$ cat config.mk
export PLATFORM = ihp-sg13g2
export DESIGN_NAME = hamming_link_scheduler_flat
export DESIGN_NICKNAME = d
export VERILOG_FILES = /design/src/rtl/hamming_link_scheduler_if.sv /design/src/rtl/hamming_link_scheduler.sv /design/src/flat_wrapper.sv
export SDC_FILE = /design/constraint.sdc
export NUM_CORES = 1
export LEC_CHECK = 0
export BUFFER_PORTS_ARGS = -buffer_cell sg13g2_buf_4
export CAP_MARGIN = 20
export CORE_UTILIZATION = 51
export DETAILED_ROUTE_END_ITERATION = 7
export HOLD_SLACK_MARGIN = 0.03
export PLACE_DENSITY = 0.85
export SKIP_CTS_REPAIR_TIMING = 1
export SLEW_MARGIN = 20
export SYNTH_ARGS = -nofsm -noshare
export SYNTH_HDL_FRONTEND = slang
export SYNTH_SLANG_ARGS = --single-unit
$ cat constraint.sdc
create_clock -name clk -period 1.4 [get_ports clk]
set_input_delay 0.28 -clock clk [delete_from_list [all_inputs] [get_ports clk]]
set_output_delay 0.28 -clock clk [all_outputs]
set_load 0.005 [all_outputs]
$ cat src/rtl/hamming_link_scheduler_if.sv
// rtl/hamming_link_scheduler_if.sv - requester and serial-link signal bundle for hamming_link_scheduler
interface hamming_link_scheduler_if;
    logic [3:0]  req;
    logic [15:0] data_in;
    logic [3:0]  gnt;
    logic        ser_d;
    logic        ser_strobe;
    logic [1:0]  ser_lane;
    logic        busy;
    logic [7:0]  frame_cnt;

    modport master (
        output req, data_in,
        input  gnt, ser_d, ser_strobe, ser_lane, busy, frame_cnt
    );

    modport slave (
        input  req, data_in,
        output gnt, ser_d, ser_strobe, ser_lane, busy, frame_cnt
    );
endinterface

$ cat src/rtl/hamming_link_scheduler.sv
// rtl/hamming_link_scheduler.sv - round-robin arbiter feeding a strobed serial Hamming(7,4) link
module hamming_link_scheduler #(
    parameter int GAP_CYCLES = 1
) (
    input  logic clk,
    input  logic rst,
    hamming_link_scheduler_if.slave link
);
    typedef enum logic [1:0] {IDLE, SEND, GAP} state_t;

    localparam logic [3:0] GAP_LAST = 4'((GAP_CYCLES == 0) ? 0 : GAP_CYCLES - 1);

    state_t     state, state_n;
    logic [1:0] ptr, ptr_n;
    logic [1:0] lane, lane_n;
    logic [2:0] bit_cnt, bit_cnt_n;
    logic [3:0] gap_cnt, gap_cnt_n;
    logic [6:0] shreg, shreg_n;
    logic [3:0] gnt, gnt_n;
    logic       ser_d, ser_d_n;
    logic       strobe, strobe_n;
    logic       busy, busy_n;
    logic [7:0] frame_cnt, frame_cnt_n;

    logic       found;
    logic [1:0] winner;
    logic [1:0] cand;
    logic [3:0] nib;
    logic [6:0] cw;

    // Search starts one past the last winner so every lane gets a turn.
    always_comb begin
        found  = 1'b0;
        winner = ptr;
        cand   = ptr;
        for (int i = 1; i <= 4; i++) begin
            cand = ptr + 2'(i);
            if (!found && link.req[cand]) begin
                found  = 1'b1;
                winner = cand;
            end
        end
    end

    assign nib = link.data_in[{winner, 2'b00} +: 4];

    // Codeword bit 6 goes out first: p1, p2, d1, p4, d2, d3, d4.
    assign cw = {nib[3] ^ nib[2] ^ nib[0],
                 nib[3] ^ nib[1] ^ nib[0],
                 nib[3],
                 nib[2] ^ nib[1] ^ nib[0],
                 nib[2],
                 nib[1],
                 nib[0]};

    always_comb begin
        state_n     = state;
        ptr_n       = ptr;
        lane_n      = lane;
        bit_cnt_n   = bit_cnt;
        gap_cnt_n   = gap_cnt;
        shreg_n     = shreg;
        gnt_n       = 4'b0000;
        ser_d_n     = 1'b0;
        strobe_n    = 1'b0;
        busy_n      = busy;
        frame_cnt_n = frame_cnt;

        case (state)
            IDLE: begin
                busy_n = 1'b0;
                if (found) begin
                    state_n   = SEND;
                    ptr_n     = winner;
                    lane_n    = winner;
                    shreg_n   = cw;
                    bit_cnt_n = 3'd0;
                    gnt_n     = 4'b0001 << winner;
                    strobe_n  = 1'b1;
                    ser_d_n   = cw[6];
                    busy_n    = 1'b1;
                end
            end
            SEND: begin
                busy_n = 1'b1;
                if (bit_cnt == 3'd6) begin
                    frame_cnt_n = frame_cnt + 8'd1;
                    if (GAP_CYCLES > 0) begin
                        state_n   = GAP;
                        gap_cnt_n = 4'd0;
                    end else begin
                        state_n = IDLE;
                        busy_n  = 1'b0;
                    end
                end else begin
                    bit_cnt_n = bit_cnt + 3'd1;
                    shreg_n   = shreg << 1;
                    strobe_n  = 1'b1;
                    ser_d_n   = shreg[5];
                end
            end
            GAP: begin
                busy_n = 1'b1;
                if (gap_cnt == GAP_LAST) begin
                    state_n = IDLE;
                    busy_n  = 1'b0;
                end else begin
                    gap_cnt_n = gap_cnt + 4'd1;
                end
            end
            default: begin
                state_n = IDLE;
                busy_n  = 1'b0;
            end
        endcase
    end

    always_ff @(posedge clk) begin
        if (rst) begin
            state     <= IDLE;
            ptr       <= 2'd3;
            lane      <= 2'd0;
            bit_cnt   <= 3'd0;
            gap_cnt   <= 4'd0;
            shreg     <= 7'd0;
            gnt       <= 4'b0000;
            ser_d     <= 1'b0;
            strobe    <= 1'b0;
            busy      <= 1'b0;
            frame_cnt <= 8'd0;
        end else begin
            state     <= state_n;
            ptr       <= ptr_n;
            lane      <= lane_n;
            bit_cnt   <= bit_cnt_n;
            gap_cnt   <= gap_cnt_n;
            shreg     <= shreg_n;
            gnt       <= gnt_n;
            ser_d     <= ser_d_n;
            strobe    <= strobe_n;
            busy      <= busy_n;
            frame_cnt <= frame_cnt_n;
        end
    end

    assign link.gnt        = gnt;
    assign link.ser_d      = ser_d;
    assign link.ser_strobe = strobe;
    assign link.ser_lane   = lane;
    assign link.busy       = busy;
    assign link.frame_cnt  = frame_cnt;
endmodule

$ cat src/flat_wrapper.sv
// flat-port wrapper written by rule: the top's interface ports become plain ports
module hamming_link_scheduler_flat 
#(
    parameter int GAP_CYCLES = 1
)
  (clk, rst, link_req, link_data_in, link_gnt, link_ser_d, link_ser_strobe, link_ser_lane, link_busy, link_frame_cnt);
  hamming_link_scheduler_if link_i ();
  input  logic clk;
  input  logic rst;
  input wire logic [$bits(link_i.req)-1:0] link_req;
  input wire logic [$bits(link_i.data_in)-1:0] link_data_in;
  output wire logic [$bits(link_i.gnt)-1:0] link_gnt;
  output wire logic [$bits(link_i.ser_d)-1:0] link_ser_d;
  output wire logic [$bits(link_i.ser_strobe)-1:0] link_ser_strobe;
  output wire logic [$bits(link_i.ser_lane)-1:0] link_ser_lane;
  output wire logic [$bits(link_i.busy)-1:0] link_busy;
  output wire logic [$bits(link_i.frame_cnt)-1:0] link_frame_cnt;
  assign link_i.req = link_req;
  assign link_i.data_in = link_data_in;
  assign link_gnt = link_i.gnt;
  assign link_ser_d = link_i.ser_d;
  assign link_ser_strobe = link_i.ser_strobe;
  assign link_ser_lane = link_i.ser_lane;
  assign link_busy = link_i.busy;
  assign link_frame_cnt = link_i.frame_cnt;
  hamming_link_scheduler #(.GAP_CYCLES(GAP_CYCLES)) u_core (.clk(clk), .rst(rst), .link(link_i));
endmodule
==> results.toml, run 1 <==
[status]
status = "finished, final reports clean"

[grt]
grt_pass1_vias = 1882
grt_overflow = 0
grt_use_total_pct = 7.15
grt_pass1_wl_mm = 11.3
grt_max_degree = 9
antenna_found_initial = 0

[timing]
max_freq_mhz = 729
slew_violations = 0
worst_slew_pin_slew_ps = 201
slew-limit-headroom_pct = 92.0
fin_crit_sh_pct = 98.0
drv_fanout = 0
period_needed_ps = 1370
rsz0062_at_grt = "true"
final.setup.worst_slack_ps = 27.9
hold_viol_final = 0
finalSetupViolCount = 0
finClkSkew_ps = 2.96

[run]
cap_violations = 0

[floorplan]
fp.dieArea_mm2 = 0.0142
dieHeight_um = 119
core_mm2 = 0.00663
taps = 0
initial_core_util_pct = 54.4
die_w_um = 119
rows = 21
io_pins = 39

[yosys]
ys_warn_count = 1
synth_seq_cells = 34
synthesis.area_mm2 = 0.00361
yosysSeqAreaShare_pct = 46.2
yosys.cell_types.count = 32
syn_avg_cell_area_um2 = 15.6
synth_cells = 231

[power]
p_per_area_mw_per_mm2 = 483
switchingPower_uw = 471
p_comb_share_pct = 19.3
power_frac_seq_pct = 60.5
p_sw_share_pct = 20.0
p_clk_share_pct = 20.2
ir_drop_mv = 6.93
p_leak_uw = 0.139
internal_power_uw = 1880

[worst_hold_path]
hold_path_class = "flop to flop"
hold_end = "u_core.link.ser_d"
hp-start = "u_core.shreg[5]"
whs_path_depth = 2

[route]
antenna_left = 0
drt-vias-per-instance = 5.44
drc = 0
drt_wl_total_mm = 6.92
drt-pass1-iter-count = 4
wl_per_cell_um = 20.2
drtIter0Drc = 94
num_vias = 1866

[critical_path]
required_ps = 1490
crit_chain = "nand2b_2 -> buf_4 -> a21oi_1 -> nor4_2 -> mux2_1 -> xor2_1 -> xnor2_1 -> a221oi_1"
ff2ff_setup_slack_ps = 30
rr_worst_depth = 8
r2r-start = "u_core.ptr[0]"
path_max_fanout = 8
crit_slowest_cell = "dfrbpq_2"
worstPathArrival_ps = 1460
worstReg2RegEnd = "u_core.shreg[5]"
max_stage_delay_ps = 200
crit_path_end_kind = "flop"
crit_type = "flop to flop"
critPathLaunchType = "flop"

[clock_network]
cts.sinks = 34
root_buffer = "buf_4"
numCtsBuffers = 9
clk_pin_slew_ps = 40
clockBufferDepth = 2
clk_latency_ps = 230
htreeDepth = 3
cts_tree = "built"

[finish]
final_util_pct = 73.5
nets = 361
area_growth_syn_to_layout_pct = 35.2
layout-drive-gt1-share_pct = 22.7
final_cell_mix = "buf_4 (49), tiehi (34), dfrbpq_1 (32)"
mostFrequentLayoutCell = "buf_4"
fillers = 317
diodes = 0

[placement]
gp_congestion = 0.446
dp_hpwl_mm = 5.37
place_ws_ps = -121
port_buffers = 38
## stage by stage
step / setup TNS, ps / area [um^2] / hold slack, ps / power, uW / instances
2_1_floorplan: 0 / 3840 / 267 / 1690 / 264
3_3_place_gp: -226 / 4570 / 289 / 1840 / 325
3_5_place_dp: -452 / 4570 / 290 / 1850 / 325
4_1_cts: -39.8 / 4730 / 301 / 2330 / 340
5_1_grt: -195 / 4880 / 330 / 2470 / 343
6_report: 0 / 4880 / 302 / 2350 / 343
## worst max-delay path: cells and delay by family, from the launching register on
family / cells / cell delay [ps]
compound gates: 2 / 220
buf+inv: 1 / 110
simple gates: 2 / 270
flops: 1 / 200
xor+xnor: 2 / 270
mux: 1 / 170
## area by class of cell
class / instances / area [um^2] / share of cell area [%]
inverters: 17 / 92.5 / 1.90
repair buffers: 76 / 876 / 18.0
clock inverters: 6 / 32.7 / 0.670
tie cells: 34 / 247 / 5.06
clock buffers: 9 / 131 / 2.68
flip-flops and latches: 34 / 1670 / 34.2
multi-input cells: 167 / 1830 / 37.5
## cells by family (layout without fill, tap and decap cells)
family	Yosys count	in the layout	synth area share, %
flip-flops	34	34	46.2
other	1	34	0.201
buffers and inverters	29	108	5.74
XOR/XNOR	17	17	6.84
multiplexers	4	4	2.57
AND/OR/NAND/NOR	110	110	28.4
AO/OA/AOI/OAI	36	36	10.1
## Yosys cell counts
cell type	number	area, um^2
nor3_2	1	16.3
mux4_1	1	38.1
dfrbpq_1	34	1670
buf_2	2	18.1
nor2_2	1	10.9
nand2_1	17	123
buf_8	1	23.6
and2_1	2	18.1
nor2_1	20	145
inv_1	17	92.5
nand2b_1	14	127
xor2_1	11	160
nor3_1	13	118
nor4_1	14	152
a21oi_1	25	227
buf_4	1	14.5
o21ai_1	3	27.2
or3_2	1	14.5
and3_1	1	12.7
nand4_1	3	32.7
or3_1	2	25.4
buf_1	8	58.1
nor2b_1	4	36.3
a21o_1	4	50.8
tiehi	1	7.26
and4_1	6	87.1
or2_1	3	27.2
nor2b_2	1	12.7
nand3_1	7	63.5
a221oi_1	4	58.1
mux2_1	3	54.4
xnor2_1	6	87.1
## power groups by stage
stage | logic, uW | registers (uW) | clock network, uW
after floorplan | 261 | 1430 | 0
after global placement | 404 | 1440 | 0
after detailed placement | 414 | 1440 | 0
after CTS | 415 | 1420 | 489
after global routing | 501 | 1430 | 536
final | 453 | 1420 | 476
## state kept, by name, summed over array words and instances (netlist names)
register                cells
u_core.link.frame_cnt       8
u_core.link.ser_strobe      1
u_core.bit_cnt              3
u_core.shreg                6
u_core.link.ser_lane        2
u_core.state                2
u_core.gap_cnt              4
u_core.link.ser_d           1
u_core.link.gnt             4
u_core.link.busy            1
u_core.ptr                  2
## how the worst max path moves through the flow
stage | from | endpoint | slack (ps) | depth (start not counted)
after CTS | u_core.ptr[0] | u_core.shreg[3] | -30 | 9
after floorplan | link_req[0] | u_core.shreg[5] | 20 | 8
after global placement | link_req[1] | u_core.shreg[5] | -70 | 9
after detailed placement | link_req[1] | u_core.shreg[5] | -120 | 9
final | u_core.ptr[0] | u_core.shreg[5] | 30 | 8
after global routing | u_core.ptr[0] | u_core.shreg[5] | -80 | 8
## routing by layer
metal,routed length (um),global-route usage [%]
Metal5,0,0
Metal4,223,0
Metal3,2650,9.91
Metal2,4050,20.0
No activity file was read; power rests on OpenSTA's default activity.
==> run 2: changes to the inputs <==
--- a/config.mk
+++ b/config.mk
@@ -7,12 +7,13 @@
 export LEC_CHECK = 0
 export BUFFER_PORTS_ARGS = -buffer_cell sg13g2_buf_4
 export CAP_MARGIN = 20
+export CORE_ASPECT_RATIO = 0.75
 export CORE_UTILIZATION = 51
 export DETAILED_ROUTE_END_ITERATION = 7
 export HOLD_SLACK_MARGIN = 0.03
 export PLACE_DENSITY = 0.85
 export SKIP_CTS_REPAIR_TIMING = 1
-export SLEW_MARGIN = 20
+export SLEW_MARGIN = 10
 export SYNTH_ARGS = -nofsm -noshare
 export SYNTH_HDL_FRONTEND = slang
 export SYNTH_SLANG_ARGS = --single-unit
==> run 2 against run 1 <==
Net effect: setup slack better by 2.0 ps; die area is 0.44% higher; sequential share of layout area is 0.27 points lower; sequential power hardly changed; count of clock-buffer cells in the layout stayed put; utilization is 1.3 points higher; hold slack worse by 91 ps; largest power group unchanged.
==> results.toml, run 2 (synthesis results as in run 1) <==
[timing]
period_needed_ps = 1370
max_freq_mhz = 730
slew-limit-headroom_pct = 92.2
finalSetupViolCount = 0
fin_crit_sh_pct = 97.9
worst_slew_pin_slew_ps = 195
hold_viol_final = 0
rsz0062_at_grt = "true"
slew_violations = 0
finClkSkew_ps = 4.87
finalSetupTns_ps = 0
drv_fanout = 0

[finish]
diodes = 0
mostFrequentLayoutCell = "buf_4"
fillers = 304
largest_reg_flops = 8
largestRegisters = "u_core.link.frame_cnt x8, u_core.shreg x6"
final_cell_mix = "buf_4 (48), tiehi (34), dfrbpq_1 (32)"
nets = 366
fin_cells = 348
area_growth_syn_to_layout_pct = 36.3
max_flop_register = "u_core.link.frame_cnt"
layout-drive-gt1-share_pct = 21.3

[critical_path]
rr_worst_depth = 8
max_stage_delay_ps = 200
path_max_fanout = 8
r2r-start = "u_core.ptr[0]"
worstReg2RegEnd = "u_core.shreg[5]"
crit_type = "flop to flop"
crit_slowest_cell = "dfrbpq_2"
required_ps = 1480
critPathLaunchType = "flop"
ff2ff_setup_slack_ps = 30
worstPathArrival_ps = 1450
crit_path_end_kind = "flop"
crit_chain = "nand2b_2 -> buf_8 -> and4_1 -> nor4_2 -> mux2_1 -> xor2_1 -> xnor2_1 -> a221oi_1"

[route]
num_vias = 1935
drt-pass1-iter-count = 4
drc = 0
drtIter0Drc = 98
wl_per_cell_um = 21.1
drt-vias-per-instance = 5.56
drt_wl_total_mm = 7.35
antenna_left = 0

[clock_network]
clockBufferDepth = 2
clk_latency_ps = 220
root_buffer = "buf_4"
cts_tree = "built"
cts.sinks = 34
htreeDepth = 3
clk_pin_slew_ps = 40
numCtsBuffers = 9

[placement]
dp_hpwl_mm = 5.69
placed_cells = 329
port_buffers = 38
gp_congestion = 0.463

[power]
power_frac_seq_pct = 60.1
p_leak_uw = 0.134
ir_drop_mv = 3.67
p_sw_share_pct = 20.2
p_clk_share_pct = 20.3
internal_power_uw = 1900
switchingPower_uw = 479
p_per_area_mw_per_mm2 = 483
p_comb_share_pct = 19.6

[grt]
antenna_found_initial = 0
grt_use_total_pct = 7.24
grt_overflow = 0
grt_pass1_vias = 1917
grt_pass1_wl_mm = 11.4
grt_max_degree = 9

[floorplan]
io_pins = 39
die_w_um = 132
fp.dieArea_mm2 = 0.0142
taps = 0
core_mm2 = 0.00656
dieHeight_um = 108
initial_core_util_pct = 54.9
rows = 18

[worst_hold_path]
whs_path_depth = 2
hp-start = "rst"
hold_path_class = "primary input to flop"
hold_end = "u_core.bit_cnt[2]"

[status]
status = "finished, final reports clean"

[run]
cap_violations = 0
run 2: worst max path at each step:
stage	start	endpoint	slack (ps)
6_report	u_core.ptr[0]	u_core.shreg[5]	30
5_1_grt	u_core.ptr[0]	u_core.link.ser_d	-80
4_1_cts	u_core.ptr[0]	u_core.shreg[5]	-70
3_5_place_dp	link_req[3]	u_core.shreg[5]	-160
3_3_place_gp	link_req[3]	u_core.shreg[5]	-120
2_1_floorplan	link_req[0]	u_core.shreg[5]	20
run 2: power by group through the flow:
stage	clock network [uW]	logic, uW	registers [uW]
2_1_floorplan	0	261	1430
3_3_place_gp	0	421	1440
3_5_place_dp	0	430	1440
4_1_cts	493	432	1430
5_1_grt	531	511	1430
6_report	481	466	1430
run 2: stage by stage:
step | total power (uW) | util (%) | setup WS [ps] | hold slack, ps | area (um^2)
after floorplan | 1690 | - | 15.7 | 267 | 3840
after global placement | 1860 | 70.5 | -121 | 286 | 4630
after detailed placement | 1870 | 70.5 | -165 | 308 | 4630
after CTS | 2350 | 73.0 | -65.3 | 201 | 4790
after global routing | 2470 | 74.8 | -81.4 | 191 | 4910
final | 2370 | 74.8 | 29.9 | 211 | 4910
run 2: layer usage:
| metal | up-vias | GRT usage, % | wire length (um) |
|---|---|---|---|
| Metal3 | 73 | 11.2 | 3020 |
| Metal2 | 842 | 19.0 | 3970 |
| Metal4 | 2 | 0 | 351 |
| Metal1 | 1018 | - | - |
| Metal5 | - | 0 | 3 |
run 2: final cells by class:
cell class              instances  area (um^2)  share of cell area [%]
multi-input cells             167         1790                    36.5
tie cells                      34          247                    5.02
inverters                      17         92.5                    1.88
repair buffers                 81          949                    19.3
clock buffers                   9          131                    2.66
flip-flops and latches         34         1670                    34.0
clock inverters                 6         32.7                   0.665
run 2: worst max-delay path: cells and delay by family (launching register included):
family | cells | cell delay [ps]
DFF | 1 | 200
muxes | 1 | 150
and+or+nand+nor | 3 | 390
xor gates and xnor gates | 2 | 250
AOI/OAI and AO/OA | 1 | 130
buffers and inverters | 1 | 110
==> run 3: changes to the inputs <==
--- a/config.mk
+++ b/config.mk
@@ -5,13 +5,14 @@
 export SDC_FILE = /design/constraint.sdc
 export NUM_CORES = 1
 export LEC_CHECK = 0
+export ABC_AREA = 1
 export BUFFER_PORTS_ARGS = -buffer_cell sg13g2_buf_4
 export CAP_MARGIN = 20
 export CORE_ASPECT_RATIO = 0.75
 export CORE_UTILIZATION = 51
 export DETAILED_ROUTE_END_ITERATION = 7
 export HOLD_SLACK_MARGIN = 0.03
-export PLACE_DENSITY = 0.85
+export PLACE_DENSITY = 0.84
 export SKIP_CTS_REPAIR_TIMING = 1
 export SLEW_MARGIN = 10
 export SYNTH_ARGS = -nofsm -noshare
==> run 3 against run 2 <==
Net effect: the run now ends with setup timing unresolved; first-iteration DRC count is 11% higher; fmax is 19% lower; register-to-register slack got worse by 320 ps; utilization grew 0.88 points; sequential power rose by 13%; power rose by 84%; critical path depth increased by 9; design area grew 9.5%; largest cell class unchanged; largest power group is now combinational cells.
==> results.toml, run 3 <==
[critical_path]
worstReg2RegEnd = "u_core.shreg[5]"
critPathBufInv = 3
max_stage_delay_ps = 200
ff2ff_setup_slack_ps = -290
crit_slowest_cell = "dfrbpq_2"
crit_chain = "buf_8 -> inv_2 -> nor2_1 -> nor3_1 -> nor2_2 -> a21oi_2 -> nand2_1 -> nand2_2 -> buf_4 -> nand2_1 -> nand3_1 -> nand2_2 -> nand2_1 -> nand3_1 -> nor2_1 -> nor3_1 -> nor2_1"
r2r-start = "u_core.ptr[0]"
required_ps = 1500
crit_family = "simple AND/OR/NAND/NOR gates"
critPathLaunchType = "flop"
rr_worst_depth = 17
worstPathArrival_ps = 1780
crit_type = "flop to flop"
path_max_fanout = 8
crit_path_end_kind = "flop"

[route]
num_vias = 2142
wl_metal3_mm = 3.23
wl_metal4_um = 182
drt-pass1-iter-count = 4
drt-vias-per-instance = 4.92
antenna_left = 0
wl_per_cell_um = 17.5
wl_metal2_mm = 4.22
drtIter0Drc = 109
drc = 0
drt_wl_total_mm = 7.63

[timing]
period_needed_ps = 1690
slew_violations = 0
drv_fanout = 0
hold_viol_final = 0
slew-limit-headroom_pct = 92.2
final.setup.worst_slack_ps = -287
fin_crit_sh_pct = 120
worst_slew_pin_slew_ps = 196
rsz0062_at_grt = "true"
max_freq_mhz = 593
finClkSkew_ps = 3.77
whs_ps = 231
finalSetupViolCount = 21

[placement]
gp_congestion = 0.492
dp_hpwl_mm = 5.91
place_ws_ps = -337
post_dp_cell_area_mm2 = 0.00494
placed_cells = 400
port_buffers = 38

[worst_hold_path]
hold_end = "u_core.gap_cnt[1]"
whs_path_depth = 2
hold_path_class = "primary input to flop"
hp-start = "rst"

[yosys]
synth_top_area_share_pct = 43.9
synth_cells = 285
yosysTopAreaCell = "dfrbpq_1"
post-synth-top-count-cell = "nand2_1"
yosys.cell_types.count = 26
synthFlopType = "dfrbpq_1"
syn_avg_cell_area_um2 = 13.3
synthTopCellsByCount = "nand2_1 (68), dfrbpq_1 (34), nor2_1 (34)"
synthesis.area_mm2 = 0.00379
yosysSeqAreaShare_pct = 43.9
synth_area_leaders = "dfrbpq_1 (44%), nand2_1 (13%), nor2_1 (6.5%), nand3_1 (5.5%), inv_1 (4.6%)"
ys_warn_count = 1
synth_seq_cells = 34

[power]
p_per_area_mw_per_mm2 = 813
ir_drop_mv = 13.0
p_leak_uw = 0.146

[finish]
layout-drive-gt1-share_pct = 28.5
design_area_mm2 = 0.00538
max_flop_register = "u_core.link.frame_cnt"
fin_cells = 435
largestRegisters = "u_core.link.frame_cnt x8, u_core.shreg x6"
final_cell_mix = "nand2_1 (54), buf_1 (53), buf_4 (50)"
largest_reg_flops = 8
final_util_pct = 75.7
diodes = 0
area_growth_syn_to_layout_pct = 41.9
nets = 453
mostFrequentLayoutCell = "nand2_1"

[clock_network]
htreeDepth = 3
clk_latency_ps = 220
cts_tree = "built"
root_buffer = "buf_4"
clockBufferDepth = 2
cts.sinks = 34
numCtsBuffers = 9
clk_pin_slew_ps = 40

[run]
cap_violations = 0

[grt]
grt_max_degree = 9
grt_pass1_wl_mm = 12.0
grt_pass1_vias = 2126
grt_overflow = 0
antenna_found_initial = 0
grt_use_total_pct = 6.99

[status]
violations = "setup timing"
status = "complete, but fails checks"

[floorplan]
rows = 19
initial_core_util_pct = 53.4
core_mm2 = 0.00710
io_pins = 39
die_w_um = 135
dieHeight_um = 110
taps = 0
fp.dieArea_mm2 = 0.0148
[run 3: cell count changes in the layout (fill, tap and decap cells not counted), sizes merged, moves of 5 or more]
cell and delta:
a21oi -5, and4 -6, buf +27, inv +20, nand2 +60, nand3 +16
nor2 +18, nor4 -14, o21ai +11, xor2 -10
[run 3: cells by family after synthesis]
| group | Yosys count | share of synthesized area (%) |
|---|---|---|
| other cells | 1 | 0.191 |
| buf+inv | 43 | 8.52 |
| flops | 34 | 43.9 |
| xor+xnor | 4 | 1.53 |
| compound gates | 39 | 9.91 |
| simple gates | 164 | 35.9 |
[run 3: layout make-up]
cell class                      count  area (um^2)
Fill cell                         317         1720
Sequential cell                    34         1670
Inverter                           37          249
Timing Repair Buffer              108         1160
Multi-Input combinational cell    207         1890
Clock buffer                        9          131
Tie cell                           34          247
Clock inverter                      6         32.7
[run 3: per-stage QoR]
stage                     total power, uW  setup TNS, ps
final                                4370          -2490
after CTS                            4160          -3070
after global placement               3600          -2470
after floorplan                      2990          -90.3
after detailed placement             3670          -3340
after global routing                 4720          -5560
[run 3: routing by layer]
| metal | track usage, % | share of wire (%) |
|---|---|---|
| Metal2 | 17.3 | 55 |
| Metal3 | 11.3 | 42 |
| Metal4 | 0 | 2.4 |
| Metal5 | 0 | 0 |
[run 3: worst max path at each step]
stage,start,endpoint,slack (ps),cells after the start
after floorplan,link_req[1],u_core.shreg[5],-40,15
after global placement,link_req[2],u_core.shreg[5],-270,16
after detailed placement,link_req[1],u_core.shreg[5],-340,18
after CTS,u_core.ptr[0],u_core.shreg[5],-320,16
after global routing,u_core.ptr[0],u_core.shreg[5],-430,18
final,u_core.ptr[0],u_core.shreg[5],-290,17
[run 3: power by group]
group          switching [uW]  internal, uW
combinational            1240          1040
sequential               61.2          1550
clock                     235           248
total                    1540          2840
